This design was run with a modified .lib file in place of the original IHP SG13G2 PDK's. Gate delays, capacitances and power were changed (see the excerpt below), so these are not the results of the original IHP SG13G2. The PDK's .lef, .gds and wire RC files are unchanged.

File: src/rtl/watch_cmd_arbiter_if.sv
// Command-path bundle between the button/UART front end and the watch command arbiter.
// The arbiter connects through the slave modport; the requesting side uses master.
interface watch_cmd_arbiter_if;
    logic [3:0] btn_cmd;
    logic       rx_valid;
    logic [7:0] rx_data;
    logic       mode_sw;
    logic       o_clear;
    logic       o_runstop;
    logic       o_up;
    logic       o_down;
    logic       o_busy;
    logic       o_fifo_full;
    logic       o_drop;

    modport master (
        output btn_cmd, rx_valid, rx_data, mode_sw,
        input  o_clear, o_runstop, o_up, o_down, o_busy, o_fifo_full, o_drop
    );

    modport slave (
        input  btn_cmd, rx_valid, rx_data, mode_sw,
        output o_clear, o_runstop, o_up, o_down, o_busy, o_fifo_full, o_drop
    );
endinterface

File: src/rtl/watch_cmd_arbiter.sv
// Round-robin arbiter sharing the watch/stopwatch command path between front-panel buttons
// and UART command bytes, with a minimum pulse spacing and display-mode routing.
module watch_cmd_arbiter #(
    parameter int GAP_CYCLES = 4,
    parameter int FIFO_DEPTH = 4
) (
    input  logic               clk,
    input  logic               reset,
    watch_cmd_arbiter_if.slave bus
);
    localparam int AW = $clog2(FIFO_DEPTH);
    localparam int GW = (GAP_CYCLES > 2) ? $clog2(GAP_CYCLES) : 1;
    localparam logic [AW:0] FULL_COUNT = (AW + 1)'(FIFO_DEPTH);
    localparam logic [GW-1:0] GAP_LOAD = GW'(GAP_CYCLES - 2);

    localparam logic SRC_BTN  = 1'b0;
    localparam logic SRC_UART = 1'b1;

    localparam logic [1:0] CMD_CLEAR   = 2'd0;
    localparam logic [1:0] CMD_RUNSTOP = 2'd1;
    localparam logic [1:0] CMD_UP      = 2'd2;
    localparam logic [1:0] CMD_DOWN    = 2'd3;

    typedef enum logic [1:0] {IDLE, ISSUE, GAP} state_t;

    state_t        state_q, state_d;
    logic [GW-1:0] gap_cnt_q, gap_cnt_d;
    logic [1:0]    fifo_q [FIFO_DEPTH];
    logic [1:0]    fifo_d [FIFO_DEPTH];
    logic [AW-1:0] rd_ptr_q, rd_ptr_d;
    logic [AW-1:0] wr_ptr_q, wr_ptr_d;
    logic [AW:0]   count_q, count_d;
    logic          slot_valid_q, slot_valid_d;
    logic [1:0]    slot_cmd_q, slot_cmd_d;
    logic          last_grant_q, last_grant_d;
    logic [3:0]    pulse_q, pulse_d;
    logic          drop_q, drop_d;

    logic          rx_hit;
    logic [1:0]    rx_cmd;
    logic          btn_any;
    logic          btn_multi;
    logic [1:0]    btn_sel;
    logic          grant_window;
    logic          grant;
    logic          pick_btn;
    logic [1:0]    grant_cmd;
    logic          mode_ok;
    logic          push;
    logic          pop;

    always_comb begin
        rx_hit = 1'b0;
        rx_cmd = CMD_CLEAR;
        if (bus.rx_valid) begin
            case (bus.rx_data)
                8'h43, 8'h63: begin rx_hit = 1'b1; rx_cmd = CMD_CLEAR;   end
                8'h52, 8'h72: begin rx_hit = 1'b1; rx_cmd = CMD_RUNSTOP; end
                8'h55, 8'h75: begin rx_hit = 1'b1; rx_cmd = CMD_UP;      end
                8'h44, 8'h64: begin rx_hit = 1'b1; rx_cmd = CMD_DOWN;    end
                default:      rx_hit = 1'b0;
            endcase
        end
    end

    assign btn_any   = |bus.btn_cmd;
    assign btn_multi = (bus.btn_cmd & (bus.btn_cmd - 4'd1)) != 4'd0;

    always_comb begin
        if (bus.btn_cmd[0])      btn_sel = CMD_CLEAR;
        else if (bus.btn_cmd[1]) btn_sel = CMD_RUNSTOP;
        else if (bus.btn_cmd[2]) btn_sel = CMD_UP;
        else                     btn_sel = CMD_DOWN;
    end

    // Buttons win a tie only when the UART held the previous grant.
    always_comb begin
        grant_window = (state_q == IDLE) || ((state_q == GAP) && (gap_cnt_q == '0));
        pick_btn     = slot_valid_q && ((count_q == '0) || (last_grant_q == SRC_UART));
        grant        = grant_window && (slot_valid_q || (count_q != '0));
        grant_cmd    = pick_btn ? slot_cmd_q : fifo_q[rd_ptr_q];
        mode_ok      = (grant_cmd[1] != bus.mode_sw);
    end

    always_comb begin
        state_d      = state_q;
        gap_cnt_d    = gap_cnt_q;
        fifo_d       = fifo_q;
        rd_ptr_d     = rd_ptr_q;
        wr_ptr_d     = wr_ptr_q;
        count_d      = count_q;
        slot_valid_d = slot_valid_q;
        slot_cmd_d   = slot_cmd_q;
        last_grant_d = last_grant_q;
        pulse_d      = '0;
        drop_d       = 1'b0;
        push         = 1'b0;
        pop          = 1'b0;

        // A mode mismatch still consumes the request, it just reports a drop instead of a pulse.
        if (grant) begin
            last_grant_d = pick_btn ? SRC_BTN : SRC_UART;
            if (pick_btn) begin
                slot_valid_d = 1'b0;
            end else begin
                pop      = 1'b1;
                rd_ptr_d = rd_ptr_q + 1'b1;
            end
            if (mode_ok) pulse_d[grant_cmd] = 1'b1;
            else         drop_d = 1'b1;
        end

        if (rx_hit) begin
            if ((count_q != FULL_COUNT) || pop) begin
                push             = 1'b1;
                fifo_d[wr_ptr_q] = rx_cmd;
                wr_ptr_d         = wr_ptr_q + 1'b1;
            end else begin
                drop_d = 1'b1;
            end
        end

        case ({push, pop})
            2'b10:   count_d = count_q + 1'b1;
            2'b01:   count_d = count_q - 1'b1;
            default: count_d = count_q;
        endcase

        if (btn_any) begin
            if (!slot_valid_q || (grant && pick_btn)) begin
                slot_valid_d = 1'b1;
                slot_cmd_d   = btn_sel;
            end else begin
                drop_d = 1'b1;
            end
            if (btn_multi) drop_d = 1'b1;
        end

        case (state_q)
            IDLE: begin
                if (grant && mode_ok) state_d = ISSUE;
            end
            ISSUE: begin
                state_d   = GAP;
                gap_cnt_d = GAP_LOAD;
            end
            GAP: begin
                if (gap_cnt_q != '0)       gap_cnt_d = gap_cnt_q - 1'b1;
                else if (grant && mode_ok) state_d = ISSUE;
                else                       state_d = IDLE;
            end
            default: state_d = IDLE;
        endcase
    end

    always_ff @(posedge clk or negedge reset) begin
        if (!reset) begin
            state_q      <= IDLE;
            gap_cnt_q    <= '0;
            for (int i = 0; i < FIFO_DEPTH; i++) fifo_q[i] <= CMD_CLEAR;
            rd_ptr_q     <= '0;
            wr_ptr_q     <= '0;
            count_q      <= '0;
            slot_valid_q <= 1'b0;
            slot_cmd_q   <= CMD_CLEAR;
            last_grant_q <= SRC_UART;
            pulse_q      <= '0;
            drop_q       <= 1'b0;
        end else begin
            state_q      <= state_d;
            gap_cnt_q    <= gap_cnt_d;
            fifo_q       <= fifo_d;
            rd_ptr_q     <= rd_ptr_d;
            wr_ptr_q     <= wr_ptr_d;
            count_q      <= count_d;
            slot_valid_q <= slot_valid_d;
            slot_cmd_q   <= slot_cmd_d;
            last_grant_q <= last_grant_d;
            pulse_q      <= pulse_d;
            drop_q       <= drop_d;
        end
    end

    assign bus.o_clear     = pulse_q[CMD_CLEAR];
    assign bus.o_runstop   = pulse_q[CMD_RUNSTOP];
    assign bus.o_up        = pulse_q[CMD_UP];
    assign bus.o_down      = pulse_q[CMD_DOWN];
    assign bus.o_busy      = (state_q != IDLE);
    assign bus.o_fifo_full = (count_q == FULL_COUNT);
    assign bus.o_drop      = drop_q;
endmodule

File: src/flat_wrapper.sv
// flat-port wrapper written by rule: the top's interface ports become plain ports
module watch_cmd_arbiter_flat 
#(
    parameter int GAP_CYCLES = 4,
    parameter int FIFO_DEPTH = 4
)
  (clk, reset, bus_btn_cmd, bus_rx_valid, bus_rx_data, bus_mode_sw, bus_o_clear, bus_o_runstop, bus_o_up, bus_o_down, bus_o_busy, bus_o_fifo_full, bus_o_drop);
  watch_cmd_arbiter_if bus_i ();
  input  logic clk;
  input  logic reset;
  input wire logic [$bits(bus_i.btn_cmd)-1:0] bus_btn_cmd;
  input wire logic [$bits(bus_i.rx_valid)-1:0] bus_rx_valid;
  input wire logic [$bits(bus_i.rx_data)-1:0] bus_rx_data;
  input wire logic [$bits(bus_i.mode_sw)-1:0] bus_mode_sw;
  output wire logic [$bits(bus_i.o_clear)-1:0] bus_o_clear;
  output wire logic [$bits(bus_i.o_runstop)-1:0] bus_o_runstop;
  output wire logic [$bits(bus_i.o_up)-1:0] bus_o_up;
  output wire logic [$bits(bus_i.o_down)-1:0] bus_o_down;
  output wire logic [$bits(bus_i.o_busy)-1:0] bus_o_busy;
  output wire logic [$bits(bus_i.o_fifo_full)-1:0] bus_o_fifo_full;
  output wire logic [$bits(bus_i.o_drop)-1:0] bus_o_drop;
  assign bus_i.btn_cmd = bus_btn_cmd;
  assign bus_i.rx_valid = bus_rx_valid;
  assign bus_i.rx_data = bus_rx_data;
  assign bus_i.mode_sw = bus_mode_sw;
  assign bus_o_clear = bus_i.o_clear;
  assign bus_o_runstop = bus_i.o_runstop;
  assign bus_o_up = bus_i.o_up;
  assign bus_o_down = bus_i.o_down;
  assign bus_o_busy = bus_i.o_busy;
  assign bus_o_fifo_full = bus_i.o_fifo_full;
  assign bus_o_drop = bus_i.o_drop;
  watch_cmd_arbiter #(.GAP_CYCLES(GAP_CYCLES), .FIFO_DEPTH(FIFO_DEPTH)) u_core (.clk(clk), .reset(reset), .bus(bus_i));
endmodule
File: config.mk
export PLATFORM = ihp-sg13g2
export DESIGN_NAME = watch_cmd_arbiter_flat
export DESIGN_NICKNAME = d
export VERILOG_FILES = /design/src/rtl/watch_cmd_arbiter_if.sv /design/src/rtl/watch_cmd_arbiter.sv /design/src/flat_wrapper.sv
export SDC_FILE = /design/constraint.sdc
export NUM_CORES = 1
export LEC_CHECK = 0
export ABC_AREA = 1
export BUFFER_PORTS_ARGS = -buffer_cell sg13g2_buf_2
export CORE_MARGIN = 20
export CORE_UTILIZATION = 50
export CTS_CLUSTER_DIAMETER = 200
export DETAILED_ROUTE_END_ITERATION = 16
export LIB_FILES = /design/modified/sg13g2_stdcell_typ_1p20V_25C.lib
export PLACE_DENSITY_LB_ADDON = 0.08
export SYNTH_ARGS = -nofsm -noshare
export SYNTH_HDL_FRONTEND = slang
export SYNTH_SLANG_ARGS = --single-unit
File: constraint.sdc
create_clock -name clk -period 2.1 [get_ports clk]
set_input_delay 0.315 -clock clk [delete_from_list [all_inputs] [get_ports clk]]
set_output_delay 0.315 -clock clk [all_outputs]
set_load 0.05 [all_outputs]
File: ihp-sg13g2_excerpts/config.mk
# Some lines of ihp-sg13g2/config.mk
# A value set with ?= is a default, which the design's own settings replace.
export DONT_USE_CELLS += \
sg13g2_lgcp_1 \
sg13g2_sighold \
sg13g2_slgcp_1 \
sg13g2_dfrbp_2
export IO_PLACER_V ?= Metal2
export IO_PLACER_H ?= Metal3
export CORE_MARGIN ?= 17.5
export PLACE_DENSITY ?= 0.65
export MIN_ROUTING_LAYER    ?= Metal2
export MAX_ROUTING_LAYER    ?= Metal5
File: ihp-sg13g2_excerpts/tech.lef
# Some lines of ihp-sg13g2/lef/sg13g2_tech.lef
LAYER Metal2
  TYPE ROUTING ;
  DIRECTION VERTICAL ;
  PITCH 0.48 ;
  WIDTH 0.20 ;
END Metal2
LAYER Metal3
  TYPE ROUTING ;
  DIRECTION HORIZONTAL ;
  PITCH 0.42 ;
  WIDTH 0.20 ;
END Metal3
LAYER Metal4
  TYPE ROUTING ;
  DIRECTION VERTICAL ;
  PITCH 0.48 ;
  WIDTH 0.20 ;
END Metal4
LAYER Metal5
  TYPE ROUTING ;
  DIRECTION HORIZONTAL ;
  PITCH 0.42 ;
  WIDTH 0.20 ;
END Metal5
# Some lines of ihp-sg13g2/lef/sg13g2_stdcell.lef
SITE CoreSite
  CLASS CORE ;
  SIZE 0.48 BY 3.78 ;
END CoreSite
File: ihp-sg13g2_excerpts/setRC.tcl
# Some lines of ihp-sg13g2/setRC.tcl
# Resistance in kohm and capacitance in pF, per um of wire. Final timing uses extracted values instead.
set_layer_rc -layer Metal2 -resistance 2.53519E-03 -capacitance 1.69121E-04
set_layer_rc -layer Metal3 -resistance 1.54329E-03 -capacitance 1.82832E-04
set_layer_rc -layer Metal4 -resistance 6.31424E-04 -capacitance 1.66454E-04
set_layer_rc -layer Metal5 -resistance 6.84051E-04 -capacitance 8.57431E-05
set_wire_rc -signal -resistance 2.07259E-03 -capacitance 1.73072E-04
set_wire_rc -clock -resistance 2.48603E-03 -capacitance 1.44812E-04
File: ihp-sg13g2_excerpts/modified/cells.lib
/* modified .lib: these are not the original PDK's values */
/* Excerpt of the modified library that the flow read. Cells: for some kinds of gate, the type with
   the most instances after synthesis of run 1. It also covers part of the worst setup path after
   layout of run 1. Delay tables are given for some arcs of that path, cut to the rows and columns
   near its slews and loads. The other tables are samples, cut to their first index points. Other
   cells, attributes and tables are omitted. */
/* /design/modified/sg13g2_stdcell_typ_1p20V_25C.lib (modified) */
library (sg13g2_stdcell_typ_1p20V_25C) {
  delay_model : table_lookup;
  capacitive_load_unit (1,pf);
  leakage_power_unit : "1pW";
  time_unit : "1ns";
  voltage_unit : "1V";
  nom_voltage : 1.2;
  power_lut_template (POWER_7x7ds1) {
    variable_1 : input_transition_time;
    variable_2 : total_output_net_capacitance;
  }
  lu_table_template (TIMING_DELAY_7x7ds1) {
    variable_1 : input_net_transition;
    variable_2 : total_output_net_capacitance;
  }
  power_lut_template (passive_POWER_7x1ds1) {
    variable_1 : input_transition_time;
  }
  cell (sg13g2_a21o_1) {
    area : 12.7008;
    cell_leakage_power : 269.103;
    pin (X) {
      direction : "output";
      function : "((A1*A2)+B1)";
      max_capacitance : 0.3;
      timing () {
        related_pin : "A1";
        timing_sense : positive_unate;
        timing_type : combinational;
        cell_rise (TIMING_DELAY_7x7ds1) {
          index_1 ("0.0186, 0.0966");
          index_2 ("0.001, 0.0234, 0.039");
          values ( \
            "0.0953071, 0.178723, 0.230658", \
            "0.137639, 0.221202, 0.273112" \
          );
        }
      }
    }
    pin (A1) {
      direction : "input";
      capacitance : 0.00317957;
      rise_capacitance : 0.00317068;
      fall_capacitance : 0.00318847;
    }
    pin (A2) {
      direction : "input";
      capacitance : 0.00328459;
      rise_capacitance : 0.00333613;
      fall_capacitance : 0.00323304;
    }
    pin (B1) {
      direction : "input";
      capacitance : 0.00307901;
      rise_capacitance : 0.00315427;
      fall_capacitance : 0.00300375;
    }
  }
  cell (sg13g2_buf_1) {
    area : 7.2576;
    pin (X) {
      direction : "output";
      function : "A";
      max_capacitance : 0.3;
      timing () {
        related_pin : "A";
        timing_sense : positive_unate;
        timing_type : combinational;
        cell_rise (TIMING_DELAY_7x7ds1) {
          index_1 ("0.0186, 0.0966, 0.174");
          index_2 ("0.001, 0.0234, 0.039, 0.0648");
          values ( \
            "0.0347906, 0.0807205, 0.111224, 0.161573", \
            "0.058082, 0.10446, 0.135012, 0.185283", \
            "0.0726516, 0.119545, 0.15004, 0.200395" \
          );
        }
      }
    }
    pin (A) {
      direction : "input";
      capacitance : 0.00276134;
      rise_capacitance : 0.00279713;
      fall_capacitance : 0.00272554;
    }
  }
  cell (sg13g2_buf_8) {
    area : 23.5872;
    cell_leakage_power : 1108.3;
    pin (X) {
      direction : "output";
      function : "A";
      max_capacitance : 2.4;
    }
    pin (A) {
      direction : "input";
      capacitance : 0.0104503;
      rise_capacitance : 0.0106248;
      fall_capacitance : 0.0102757;
    }
  }
  cell (sg13g2_dfrbpq_1) {
    area : 48.9888;
    cell_leakage_power : 617.724;
    pin (Q) {
      direction : "output";
      function : "IQ";
      max_capacitance : 0.3;
      timing () {
        related_pin : "CLK";
        timing_sense : non_unate;
        timing_type : rising_edge;
        cell_rise (TIMING_DELAY_7x7ds1) {
          index_1 ("0.0186, 0.0966");
          index_2 ("0.001, 0.0234, 0.039");
          values ( \
            "0.154749, 0.21934, 0.262223", \
            "0.191944, 0.257105, 0.300103" \
          );
        }
      }
    }
    pin (CLK) {
      direction : "input";
      capacitance : 0.00398834;
      rise_capacitance : 0.00427586;
      fall_capacitance : 0.00365289;
      internal_power () {
        rise_power (passive_POWER_7x1ds1) {
          index_1 ("0.0186, 0.0966, 0.174");
          values ( \
            "0.0118201, 0.0114067, 0.011435" \
          );
        }
      }
    }
    pin (D) {
      direction : "input";
      capacitance : 0.00204425;
      rise_capacitance : 0.00202972;
      fall_capacitance : 0.0020588;
    }
    pin (RESET_B) {
      direction : "input";
      capacitance : 0.00732479;
      rise_capacitance : 0.00733909;
      fall_capacitance : 0.00731287;
    }
    ff (IQ,IQN) {
      clear : "RESET_B'";
      clocked_on : "CLK";
      next_state : "D";
    }
  }
  cell (sg13g2_inv_1) {
    area : 5.4432;
    cell_leakage_power : 55.4428;
    pin (Y) {
      direction : "output";
      function : "!(A)";
      max_capacitance : 0.3;
      internal_power () {
        related_pin : "A";
        rise_power (POWER_7x7ds1) {
          index_1 ("0.0186, 0.0966");
          index_2 ("0.001, 0.0234, 0.039");
          values ( \
            "0.000941389, 0.00121057, 0.00120687", \
            "0.00094111, 0.00106073, 0.00110826" \
          );
        }
      }
    }
    pin (A) {
      direction : "input";
      capacitance : 0.00352696;
      rise_capacitance : 0.00359062;
      fall_capacitance : 0.00346332;
    }
  }
  cell (sg13g2_inv_4) {
    area : 10.8864;
    pin (Y) {
      direction : "output";
      function : "!(A)";
      max_capacitance : 1.2;
      timing () {
        related_pin : "A";
        timing_sense : negative_unate;
        timing_type : combinational;
        cell_rise (TIMING_DELAY_7x7ds1) {
          index_1 ("0.0186, 0.0966");
          index_2 ("0.001, 0.0936, 0.156");
          values ( \
            "0.0172113, 0.0869419, 0.13165", \
            "0.031998, 0.130629, 0.177067" \
          );
        }
      }
    }
    pin (A) {
      direction : "input";
      capacitance : 0.013802;
      rise_capacitance : 0.0140494;
      fall_capacitance : 0.0135544;
    }
  }
  cell (sg13g2_nand2_1) {
    area : 7.2576;
    cell_leakage_power : 136.493;
    pin (Y) {
      direction : "output";
      function : "!(A*B)";
      max_capacitance : 0.3;
      internal_power () {
        related_pin : "B";
        rise_power (POWER_7x7ds1) {
          index_1 ("0.0186, 0.0966, 0.174");
          index_2 ("0.001, 0.0234, 0.039");
          values ( \
            "0.00145779, 0.00156805, 0.00154961", \
            "0.00134379, 0.00146632, 0.0014702", \
            "0.00143073, 0.00142023, 0.00144797" \
          );
        }
      }
    }
    pin (A) {
      direction : "input";
      capacitance : 0.00305909;
      rise_capacitance : 0.0031033;
      fall_capacitance : 0.00301487;
    }
    pin (B) {
      direction : "input";
      capacitance : 0.00315681;
      rise_capacitance : 0.00328179;
      fall_capacitance : 0.00303181;
    }
  }
  cell (sg13g2_nand3_1) {
    area : 9.072;
    pin (Y) {
      direction : "output";
      function : "!(A*B*C)";
      max_capacitance : 0.3;
      timing () {
        related_pin : "A";
        timing_sense : negative_unate;
        timing_type : combinational;
        cell_fall (TIMING_DELAY_7x7ds1) {
          index_1 ("0.0186, 0.0966");
          index_2 ("0.001, 0.0234");
          values ( \
            "0.03119, 0.127973", \
            "0.0492886, 0.154128" \
          );
        }
      }
    }
    pin (A) {
      direction : "input";
      capacitance : 0.00305256;
      rise_capacitance : 0.00309068;
      fall_capacitance : 0.00301443;
    }
    pin (B) {
      direction : "input";
      capacitance : 0.00319006;
      rise_capacitance : 0.0033018;
      fall_capacitance : 0.00307831;
    }
    pin (C) {
      direction : "input";
      capacitance : 0.00315792;
      rise_capacitance : 0.00328627;
      fall_capacitance : 0.00302958;
    }
  }
  cell (sg13g2_nor2_1) {
    area : 7.2576;
    cell_leakage_power : 92.0451;
    pin (Y) {
      direction : "output";
      function : "!(A+B)";
      max_capacitance : 0.3;
    }
    pin (A) {
      direction : "input";
      capacitance : 0.00322312;
      rise_capacitance : 0.00319291;
      fall_capacitance : 0.00325333;
    }
    pin (B) {
      direction : "input";
      capacitance : 0.0030942;
      rise_capacitance : 0.00317234;
      fall_capacitance : 0.00301606;
    }
  }
  cell (sg13g2_nor2_2) {
    area : 10.8864;
    pin (Y) {
      direction : "output";
      function : "!(A+B)";
      max_capacitance : 0.3;
      timing () {
        related_pin : "A";
        timing_sense : negative_unate;
        timing_type : combinational;
        cell_fall (TIMING_DELAY_7x7ds1) {
          index_1 ("0.0186, 0.0966");
          index_2 ("0.001, 0.0234");
          values ( \
            "0.0224626, 0.0482761", \
            "0.0464454, 0.0873677" \
          );
        }
      }
    }
    pin (A) {
      direction : "input";
      capacitance : 0.00615152;
      rise_capacitance : 0.00610306;
      fall_capacitance : 0.00619998;
    }
    pin (B) {
      direction : "input";
      capacitance : 0.00594058;
      rise_capacitance : 0.00609619;
      fall_capacitance : 0.00578496;
    }
  }
  cell (sg13g2_o21ai_1) {
    area : 9.072;
    cell_leakage_power : 140.57;
    pin (Y) {
      direction : "output";
      function : "!((A1+A2)*B1)";
      max_capacitance : 0.3;
      timing () {
        related_pin : "A1";
        timing_sense : negative_unate;
        timing_type : combinational;
        cell_rise (TIMING_DELAY_7x7ds1) {
          index_1 ("0.0186, 0.0966");
          index_2 ("0.001, 0.0234");
          values ( \
            "0.0561469, 0.187847", \
            "0.0800926, 0.215067" \
          );
        }
      }
    }
    pin (A1) {
      direction : "input";
      capacitance : 0.00451788;
      rise_capacitance : 0.004642;
      fall_capacitance : 0.00439375;
    }
    pin (A2) {
      direction : "input";
      capacitance : 0.0044764;
      rise_capacitance : 0.0047269;
      fall_capacitance : 0.0042259;
    }
    pin (B1) {
      direction : "input";
      capacitance : 0.0043009;
      rise_capacitance : 0.00442149;
      fall_capacitance : 0.00418032;
    }
  }
  cell (sg13g2_xnor2_1) {
    area : 14.5152;
    cell_leakage_power : 218.139;
    pin (Y) {
      direction : "output";
      function : "!(A^B)";
      max_capacitance : 0.3;
      timing () {
        related_pin : "A";
        timing_sense : non_unate;
        timing_type : combinational;
        cell_rise (TIMING_DELAY_7x7ds1) {
          index_1 ("0.0186, 0.0966, 0.174");
          index_2 ("0.001, 0.0234, 0.039");
          values ( \
            "0.0500444, 0.171502, 0.254239", \
            "0.0753828, 0.201096, 0.284169", \
            "0.0911234, 0.226658, 0.310448" \
          );
        }
      }
    }
    pin (A) {
      direction : "input";
      capacitance : 0.00652128;
      rise_capacitance : 0.00655978;
      fall_capacitance : 0.00648278;
    }
    pin (B) {
      direction : "input";
      capacitance : 0.00590244;
      rise_capacitance : 0.00592715;
      fall_capacitance : 0.00587773;
    }
  }
}
(results with the modified .lib)
# Use of the excerpt's cells after synthesis of run 1
# synth_cells_by_type
lib_cell	count	total_area_um2
nand2_1	57	413.7
dfrbpq_1	28	1371.7
nand3_1	26	235.9
inv_1	24	130.6
nor2_1	16	116.1
o21ai_1	11	99.8
xnor2_1	4	58.1
inv_4	3	32.7
buf_8	1	23.6
a21o_1	1	12.7
nor2_2	1	10.9
types not in the excerpt (9)	29	283.0
all cells	201	2788.7

# Cell delays on the worst setup path of the routed design of run 1
# Loads are pin plus wire capacitance. Wire resistance can move a delay away from a plain table lookup.
# layout_path_start
kind	reg-to-reg
launch_clk_at_ns	0.1385
# layout_path_arcs
lib_cell	pins	edges	wire_delay_in_ns	input_transition_ns	fanout	load_cap_pF	arc_delay_ns	out_arrival_ns
dfrbpq_1	CLK->Q	rise->rise	0.0000	0.0406	4	0.0200	0.2201	0.3586
nor2_2	A->Y	rise->fall	0.0002	0.0878	5	0.0201	0.0771	0.4360
nand3_1	A->Y	fall->rise	0.0002	0.0520	1	0.0044	0.0330	0.4692
nand3_1	A->Y	rise->fall	0.0000	0.0319	3	0.0185	0.1110	0.5802
inv_2	A->Y	fall->rise	0.0001	0.1212	4	0.0185	0.0769	0.6573
nand2_2	A->Y	rise->fall	0.0001	0.0625	8	0.0460	0.1060	0.7633
nand2_2	A->Y	fall->rise	0.0005	0.1059	2	0.0097	0.0410	0.8048
nand2_2	B->Y	rise->fall	0.0001	0.0317	2	0.0208	0.0579	0.8628
inv_4	A->Y	fall->rise	0.0001	0.0568	7	0.0310	0.0514	0.9143
buf_1	A->X	rise->rise	0.0004	0.0452	8	0.0338	0.1091	1.0239
nand2_1	A->Y	rise->fall	0.0002	0.1004	2	0.0081	0.0636	1.0878
nand2_1	A->Y	fall->rise	0.0001	0.0487	1	0.0036	0.0278	1.1156
nand2_1	A->Y	rise->fall	0.0000	0.0217	1	0.0046	0.0329	1.1485
# layout_capture
arrival_ns	1.1486
required_ns	2.1272
slack_ns	0.9787

(results with the modified .lib)
==> results.toml, run 1 <==
[setup_path]
r2r-start = "u_core.count_q[0]"
required_ns = 2.13
endpoint = "u_core.fifo_q[6]"
r2r_end = "u_core.fifo_q[6]"
crit_slowest_cell = "dfrbpq_1"
worstSetupEndpointType = "flop"
worstPathCellList = "nor2_2 -> nand3_1 -> nand3_1 -> inv_2 -> nand2_2 -> nand2_2 -> nand2_2 -> inv_4 -> buf_1 -> nand2_1 -> nand2_1 -> nand2_1"
startpoint_type = "flop"
cp.arrival_ns = 1.15
crit_family = "simple AND/OR/NAND/NOR gates"
rrSetupSlack_ns = 0.98
cp-startpoint = "u_core.count_q[0]"
critPathMaxStageDelay_ns = 0.22
path_max_fanout = 8
path_class = "reg -> reg"
crit_buf_inv = 3
reg2reg_depth = 12
path_depth = 12

[synth]
synth_cell_types = 20
syn-num-nets = 217
yosys_warnings = 1
synthCells = 201
ys_seq_elements = 28
yosys.area_share.simple = 0.3741
synth_xor_area_frac = 0.02082
synth_compound_area_frac = 0.04359
syn_avg_cell_area_um2 = 13.87
synthMuxAreaShare = 0
syn_area_um2 = 2789
seq_area_frac_synth = 0.4919
synth_comb_area_leader = "simple AND/OR/NAND/NOR gates"

[global_route]
grt_pass1_wl_mm = 7.120
antenna_found_initial = 0
grt_usage = 0.04947
overflow = 0
grt_max_degree = 9
grt_pass1_vias = 1303

[timing]
max_freq_mhz = 891.8
hold_violations = 0
slew_viol_final = 0
rsz0062_at_grt = "false"
setup_tns_ns = 0
worst_hold_slack_ns = 0.2623
worst_pin_slew_ns = 0.2104
finalCritPeriodShare = 0.5340
finalSetupViolCount = 0
drv_fanout = 0
period_minus_slack_ns = 1.121
skew_ns = 0.002140
relSlewSlack = 0.9161

[die]
die_area_um2 = 13150
dieWidth_um = 114.7
core_um2 = 5343
start_util = 0.5219
floorplan.tapcells = 0
die_y_um = 114.7
rows = 19
ios = 23

[final_layout]
area_growth_pct = 9.629
layout_commonest_cell = "nand2_1"
final_nets = 248
antenna_cells = 0
drive_gt1_frac = 0.1609
layout_common_cells = "nand2_1, dfrbpq_1, nand3_1"

[route]
viasPerCell = 5.596
vias = 1287
dr_wl_metal3_mm = 1.982
drt-total-wl_mm = 4.286
post_drt_wl_per_cell_um = 18.63
top_layer_used = "Metal4"
drt_pass1_iterations = 4
drc = 0
drt_iter0_markers = 58
wl_metal2_mm = 2.263
ant_nets = 0
wl_metal4_um = 40

[cts]
htreeDepth = 2
cts_resized = 0
clk_pin_slew_worst_paths_ns = 0.04
root_buffer = "buf_4"
cts.path.max_buffers = 2
clock-sinks = 28
cts_tree = "done"
postCtsSetupBuffers = 0
insertion_delay_ns = 0.14
postCtsHoldBufs = 0
cts_buffers = 5

[power_and_ir_drop]
switchingPower_uw = 616.5
p_clk_frac = 0.116
leakage_nw = 176.3
ir_drop_mv = 3.841
pwr-share-comb = 0.311
internal_power_mw = 1.263
power_density_nw_per_um2 = 614.9
p_seq_frac = 0.573
power_mw = 1.880
swShare = 0.3279

[run_status]
status = "finished clean"

[placement]
port_buffers = 21
gp_congestion = 0.5220
place_hpwl_mm = 3.430

[min_path]
worst_hold_path_type = "reg -> reg"

[job]
maxCapViolCount = 0
[worst min-delay path by stage]
| stage | startpoint | to | cells after the start | slack, ns |
|---|---|---|---|---|
| finish | u_core.fifo_q[4] | u_core.fifo_q[4] | 2 | 0.26 |
| global route | u_core.fifo_q[5] | u_core.fifo_q[5] | 2 | 0.28 |
| CTS | u_core.fifo_q[7] | u_core.fifo_q[7] | 2 | 0.26 |
| detailed placement | u_core.fifo_q[7] | u_core.fifo_q[7] | 2 | 0.25 |
| global placement | u_core.fifo_q[5] | u_core.fifo_q[5] | 2 | 0.26 |
| floorplan | u_core.fifo_q[4] | u_core.fifo_q[4] | 2 | 0.24 |
[metal layers]
layer	vias to the layer above	track usage
Metal5	-	0
Metal4	0	0
Metal3	14	0.08546
Metal2	557	0.1159
Metal1	716	-
[cells in the mapped netlist]
master	instances	share of area
a21o_1	1	0.0046
nor2_2	1	0.0039
xnor2_1	4	0.021
nand4_1	2	0.0078
nor3_1	1	0.0033
nand2_2	5	0.020
nand2b_2	1	0.0052
a21oi_1	1	0.0033
nor2b_1	3	0.0098
nand2_1	57	0.15
nand2b_1	14	0.046
nand3b_1	1	0.0046
inv_1	24	0.047
nor2_1	16	0.042
inv_4	3	0.012
inv_2	1	0.0026
dfrbpq_1	28	0.49
nand3_1	26	0.085
o21ai_1	11	0.036
buf_8	1	0.0085
[tightest hold or removal path, stage by stage (launching register included)]
cell and delay, ns:
dfrbpq_1 0.18, nand2_1 0.03, nand2_1 0.03
[power by group through the flow]
stage,combinational (mW),sequential (mW),clock [mW]
global route,0.658,1.09,0.246
CTS,0.588,1.08,0.225
detailed placement,0.583,1.09,0
finish,0.584,1.08,0.218
floorplan,0.413,1.11,0
global placement,0.567,1.08,0
[cell type report]
| class | instances | area (um^2) |
|---|---|---|
| timing repair buffer | 25 | 219.5 |
| multi-input combinational | 144 | 1223 |
| clock buffer | 5 | 72.58 |
| fill | 320 | 2286 |
| sequential | 28 | 1372 |
| inverter | 28 | 170.6 |
[stage by stage]
stage	utilization	cells	worst slack (ns)	area, um^2
after global routing	0.5722	230	0.8624	3057
after floorplan	-	201	1.001	2789
after detailed placement	0.5586	225	0.8833	2985
after global placement	0.5586	225	0.9158	2985
final	0.5722	230	0.9787	3057
after CTS	0.5722	230	0.9731	3057
[logic make-up (layout without fill, tap and decap cells)]
| kind of cell | after synthesis | count (layout) |
|---|---|---|
| AND/OR/NAND/NOR | 127 | 127 |
| AO/OA/AOI/OAI | 13 | 13 |
| XOR/XNOR | 4 | 4 |
| flip-flops | 28 | 28 |
| buffers and inverters | 29 | 58 |
[flip-flops by register name (all words and copies together) (netlist names)]
| signal | flops |
|---|---|
| u_core.wr_ptr_q | 2 |
| u_core.pulse_q | 4 |
| u_core.state_q | 2 |
| u_core.gap_cnt_q | 2 |
| u_core.count_q | 3 |
| u_core.last_grant_q | 1 |
| u_core.slot_valid_q | 1 |
| u_core.rd_ptr_q | 2 |
| u_core.fifo_q | 8 |
| u_core.bus.o_drop | 1 |
| u_core.slot_cmd_q | 2 |
Power figures use the tool's default switching activity.
==> inputs of run 2 (changes only) <==
==> constraint.sdc (replaced) <==
create_clock -name clk -period 0.95 [get_ports clk]
set_input_delay 0.1425 -clock clk [delete_from_list [all_inputs] [get_ports clk]]
set_output_delay 0.1425 -clock clk [all_outputs]
set_load 0.05 [all_outputs]
(results with the modified .lib)
==> run 2 against run 1 <==
Effect of this change:
- register-to-register slack lost 0.91 ns
- setup slack lost 0.91 ns
- cell count grew 8.3%
==> results.toml, run 2 (synthesis gave the netlist of run 1 again) <==
[setup_path]
crit_buf_inv = 4
rrSetupSlack_ns = 0.07
path_class = "reg -> reg"
cp_common_cell = "nand2_2"
critPathMaxStageDelay_ns = 0.19
path_depth = 13
worstSetupEndpointType = "flop"
startpoint_type = "flop"
r2r-start = "u_core.gap_cnt_q[0]"
crit_family = "simple AND/OR/NAND/NOR gates"
reg2reg_depth = 13
cp.arrival_ns = 0.91
required_ns = 0.98
crit_slowest_cell = "dfrbpq_2"
worstPathCellList = "inv_4 -> nand2b_2 -> nand2_2 -> nand3_1 -> inv_2 -> nand2_2 -> nand2_2 -> nand2_2 -> inv_4 -> buf_2 -> nand2_2 -> nand2_1 -> nand2_1"
r2r_end = "u_core.fifo_q[0]"
path_max_fanout = 8

[route]
dr_wl_metal3_mm = 1.973
post_drt_wl_per_cell_um = 18.45
drt_pass1_iterations = 4
wl_metal2_mm = 2.516
drt-total-wl_mm = 4.595
drc = 0
wl_metal4_um = 105
drt_iter0_markers = 54
ant_nets = 0
vias = 1368
viasPerCell = 5.494

[power_and_ir_drop]
power_density_nw_per_um2 = 1328
pwr-share-comb = 0.334
leakage_nw = 170.7
p_clk_frac = 0.113
power_mw = 4.293
p_seq_frac = 0.552
switchingPower_mw = 1.404
ir_drop_mv = 20.22
internal_power_mw = 2.889
swShare = 0.3270

[final_layout]
drive_gt1_frac = 0.1888
antenna_cells = 0
top_regs = "u_core.fifo_q (8), u_core.pulse_q (4), u_core.count_q (3)"
largest_register_ffs = 8
fin_area_um2 = 3233
final_nets = 267
layout_common_cells = "nand2_1, nand3_1, dfrbpq_1"
layout_commonest_cell = "nand2_1"
largest-register = "u_core.fifo_q"
area_growth_pct = 15.94

[job]
maxCapViolCount = 0

[min_path]
worstHoldPathCells = 3
worst_hold_path_type = "in -> reg"
hold_end = "u_core.pulse_q[0]"
min_from = "bus_mode_sw"

[timing]
hold_violations = 0
worst_pin_slew_ns = 0.1978
rsz0062_at_grt = "false"
drv_fanout = 0
skew_ns = 0.006351
finalCritPeriodShare = 0.9238
slew_viol_final = 0
worst_slack_ns = 0.07240
max_freq_mhz = 1139
relSlewSlack = 0.9211
period_minus_slack_ns = 0.8776
finalSetupViolCount = 0

[placement]
dp_slack_ns = -0.00006817
port_buffers = 21
place_hpwl_mm = 3.697
gp_congestion = 0.5219
placed_area_um2 = 3121

[cts]
clk_pin_slew_worst_paths_ns = 0.04
htreeDepth = 2
clock-sinks = 28
cts_tree = "done"
cts_buffers = 5
insertion_delay_ns = 0.14
root_buffer = "buf_4"
postCtsHoldBufs = 0
cts.path.max_buffers = 2

[global_route]
grt_pass1_wl_mm = 7.408
grt_max_degree = 9
grt_usage = 0.05117
grt_pass1_vias = 1305
antenna_found_initial = 0
overflow = 0

[die]
rows = 19
die_area_um2 = 13150
core_um2 = 5343
ios = 23
dieWidth_um = 114.7
start_util = 0.5219
floorplan.tapcells = 0
die_y_um = 114.7

[run_status]
status = "finished clean"
-- run 2: cell count changes in the layout (fill, tap and decap cells not counted), sizes merged --
cell  before  now
buf       30   49
-- run 2: worst max-delay path by stage --
| stage | start | to | slack [ns] |
|---|---|---|---|
| finish | u_core.gap_cnt_q[0] | u_core.fifo_q[0] | 0.07 |
| global route | u_core.count_q[1] | u_core.pulse_q[1] | 0.001 |
| CTS | u_core.gap_cnt_q[0] | u_core.fifo_q[0] | 0.03 |
| detailed placement | bus_rx_data[3] | u_core.fifo_q[0] | -0.00007 |
| global placement | u_core.gap_cnt_q[0] | u_core.fifo_q[0] | 0.06 |
| floorplan | u_core.count_q[0] | u_core.count_q[1] | 0.03 |
-- run 2: area by class of cell --
class	count	area [um^2]
multi-input cells	144	1234
inverters	28	172.4
flip-flops and latches	28	1379
fillers	308	2110
clock buffers	5	72.58
repair buffers	44	375.6
-- run 2: timing repair --
| action | 4_1_cts | 5_1_grt |
|---|---|---|
| gates resized for setup | 0 | 8 |
| setup buffers | 0 | 3 |
| endpoints found under the setup margin | 0 | 14 |
-- run 2: power by group through the flow --
stage          logic, mW  clock network, mW  registers [mW]
6_report            1.44              0.487            2.37
5_1_grt             1.62              0.544            2.39
4_1_cts             1.43              0.505            2.36
3_5_place_dp        1.42                  0            2.38
3_3_place_gp        1.37                  0            2.37
2_1_floorplan      0.919                  0            2.45
-- run 2: per-stage QoR --
stage	utilization	hold WS (ns)	cells	setup TNS, ns
final	0.6051	0.1714	249	0
after global routing	0.6051	0.1695	249	0
after CTS	0.5976	0.1639	246	0
after detailed placement	0.5840	0.2529	241	-0.00006817
after global placement	0.5840	0.2540	241	0
after floorplan	-	0.2385	201	0
-- run 2: metal layers --
metal	vias up	track usage	part of all wire
Metal5	-	0	0
Metal4	0	0.0003750	0.023
Metal3	26	0.08291	0.43
Metal2	590	0.1267	0.55
Metal1	752	-	-
-- run 2: worst register-to-register path, stage delays in order (launching register included) --
cell      delay, ns
dfrbpq_2       0.19
inv_4          0.03
nand2b_2       0.04
nand2_2        0.03
nand3_1        0.08
inv_2          0.05
nand2_2        0.05
nand2_2        0.03
nand2_2        0.05
inv_4          0.06
buf_2          0.07
nand2_2        0.03
nand2_1        0.02
nand2_1        0.03
==> inputs of run 3 (changes only) <==
--- a/config.mk
+++ b/config.mk
@@ -7,6 +7,7 @@
 export LEC_CHECK = 0
 export ABC_AREA = 1
 export BUFFER_PORTS_ARGS = -buffer_cell sg13g2_buf_2
+export CAP_MARGIN = 20
 export CORE_MARGIN = 20
 export CORE_UTILIZATION = 50
 export CTS_CLUSTER_DIAMETER = 200
==> constraint.sdc (replaced) <==
create_clock -name clk -period 1 [get_ports clk]
set_input_delay 0.15 -clock clk [delete_from_list [all_inputs] [get_ports clk]]
set_output_delay 0.15 -clock clk [all_outputs]
set_load 0.05 [all_outputs]
(results with the modified .lib)
==> run 3 against run 2 <==
Effect of this change:
- utilization fell by 0.75 points
- setup slack improved by 0.0096 ns
- highest routed layer unchanged
- design area down 1.2%
- sequential power is 5% lower
==> results.toml, run 3 (synthesis gave the netlist of run 1 again) <==
[cts]
cts_tree = "done"
clock-sinks = 28
root_buffer = "buf_4"
insertion_delay_ns = 0.14
cts.path.max_buffers = 2
htreeDepth = 2
postCtsHoldBufs = 0
cts_buffers = 5
clk_pin_slew_worst_paths_ns = 0.04

[route]
drc = 0
post_drt_wl_per_cell_um = 18.76
drt-total-wl_mm = 4.597
vias = 1323
viasPerCell = 5.400
drt_pass1_iterations = 4
ant_nets = 0
drt_iter0_markers = 76

[final_layout]
antenna_cells = 0
final_util = 0.5976
n_fill_cell = 288
top_regs = "u_core.fifo_q (8), u_core.pulse_q (4), u_core.count_q (3)"
largest_register_ffs = 8
final_nets = 263
largest-register = "u_core.fifo_q"
area_growth_pct = 14.51
layout_commonest_cell = "nand2_1"
layout_common_cells = "nand2_1, nand3_1, dfrbpq_1"
instances_no_fill = 245
drive_gt1_frac = 0.1755

[setup_path]
critPathMaxStageDelay_ns = 0.19
path_class = "reg -> reg"
worstPathCellList = "nand2b_2 -> nand2_2 -> nand3_1 -> inv_2 -> nand2_2 -> nand2_2 -> nand2_2 -> inv_4 -> buf_1 -> nand2_1 -> xnor2_1"
startpoint_type = "flop"
crit_slowest_cell = "dfrbpq_1"
required_ns = 1.02
cp_common_cell = "nand2_2"
cp.arrival_ns = 0.94
path_max_fanout = 6
worstSetupEndpointType = "flop"

[timing]
drv_fanout = 0
finalCritPeriodShare = 0.9180
worst_slack_ns = 0.08203
setup_tns_ns = 0
slew_viol_final = 0
rsz0062_at_grt = "false"
period_minus_slack_ns = 0.9180
skew_ns = 0.004671
hold_violations = 0
worst_pin_slew_ns = 0.1988
finalSetupViolCount = 0
max_freq_mhz = 1089
relSlewSlack = 0.9207

[global_route]
grt_max_degree = 9
grt_usage = 0.05198
overflow = 0
grt_pass1_wl_mm = 7.596
grt_pass1_vias = 1338
antenna_found_initial = 0

[die]
dieWidth_um = 114.7
core_um2 = 5343
die_y_um = 114.7
ios = 23
floorplan.tapcells = 0
rows = 19
die_area_um2 = 13150
start_util = 0.5219

[run_status]
status = "finished clean"

[placement]
port_buffers = 21
dp_slack_ns = 0.03940
place_inst = 236
place_hpwl_mm = 3.780
gp_congestion = 0.5218

[power_and_ir_drop]
ir_drop_mv = 18.96
power_mw = 4.056
leakage_nw = 175.7
power_density_nw_per_um2 = 1270

[min_path]
worst_hold_path_type = "in -> reg"

[job]
maxCapViolCount = 0
run 3: area by class of cell:
class | instances | area, um^2 | share of cell area
Sequential cell | 28 | 1377 | 0.4313
Multi-Input combinational cell | 144 | 1227 | 0.3841
Inverter | 28 | 172.4 | 0.05398
Clock buffer | 5 | 72.58 | 0.02273
Timing Repair Buffer | 40 | 344.7 | 0.1080
run 3: final timing paths:
kind | slack (ns) | start | endpoint | cells past startpoint
worst min register to register | 0.26 | u_core.fifo_q[4] | u_core.fifo_q[4] | 2
max in group asynchronous | 0.53 | reset | u_core.state_q[1] | 2
min in group asynchronous | 0.22 | reset | u_core.slot_cmd_q[0] | 1
worst max-delay path | 0.08 | u_core.gap_cnt_q[1] | u_core.wr_ptr_q[1] | 11
worst min-delay path | 0.19 | bus_mode_sw | u_core.pulse_q[1] | 3
worst max register to register | 0.08 | u_core.gap_cnt_q[1] | u_core.wr_ptr_q[1] | 11
run 3: repair_timing:
action	CTS	global route
endpoints found under the setup margin	0	10
gates resized for setup	0	4
endpoints found under the hold margin	0	0
setup buffers	0	4
run 3: power by group:
| group | internal, mW | switching (mW) | total [mW] |
|---|---|---|---|
| clock network | 0.178 | 0.276 | 0.454 |
| registers | 2.11 | 0.156 | 2.26 |
| logic | 0.431 | 0.908 | 1.34 |
| total | 2.72 | 1.34 | 4.06 |
run 3: critical path: cells and delay by family (launching register included):
family        cells  cell delay [ns]
xor+xnor          1             0.08
flops             1             0.19
buf+inv           3             0.15
simple gates      7             0.39
run 3: per-stage QoR:
| step | hold WS, ns | cell area, um^2 |
|---|---|---|
| detailed placement | 0.2548 | 3084 |
| global placement | 0.2541 | 3084 |
| floorplan | 0.2414 | 2792 |
| global route | 0.1792 | 3193 |
| CTS | 0.1774 | 3157 |
| finish | 0.1860 | 3193 |
run 3: per-layer routing:
| layer | vias to the layer above | wire length [um] | share of wire | global-route usage |
|---|---|---|---|---|
| Metal1 | 741 | - | - | - |
| Metal3 | 18 | 1944 | 0.42 | 0.08093 |
| Metal5 | - | 0 | 0 | 0 |
| Metal2 | 564 | 2592 | 0.56 | 0.1331 |
| Metal4 | 0 | 60 | 0.013 | 0.0003750 |
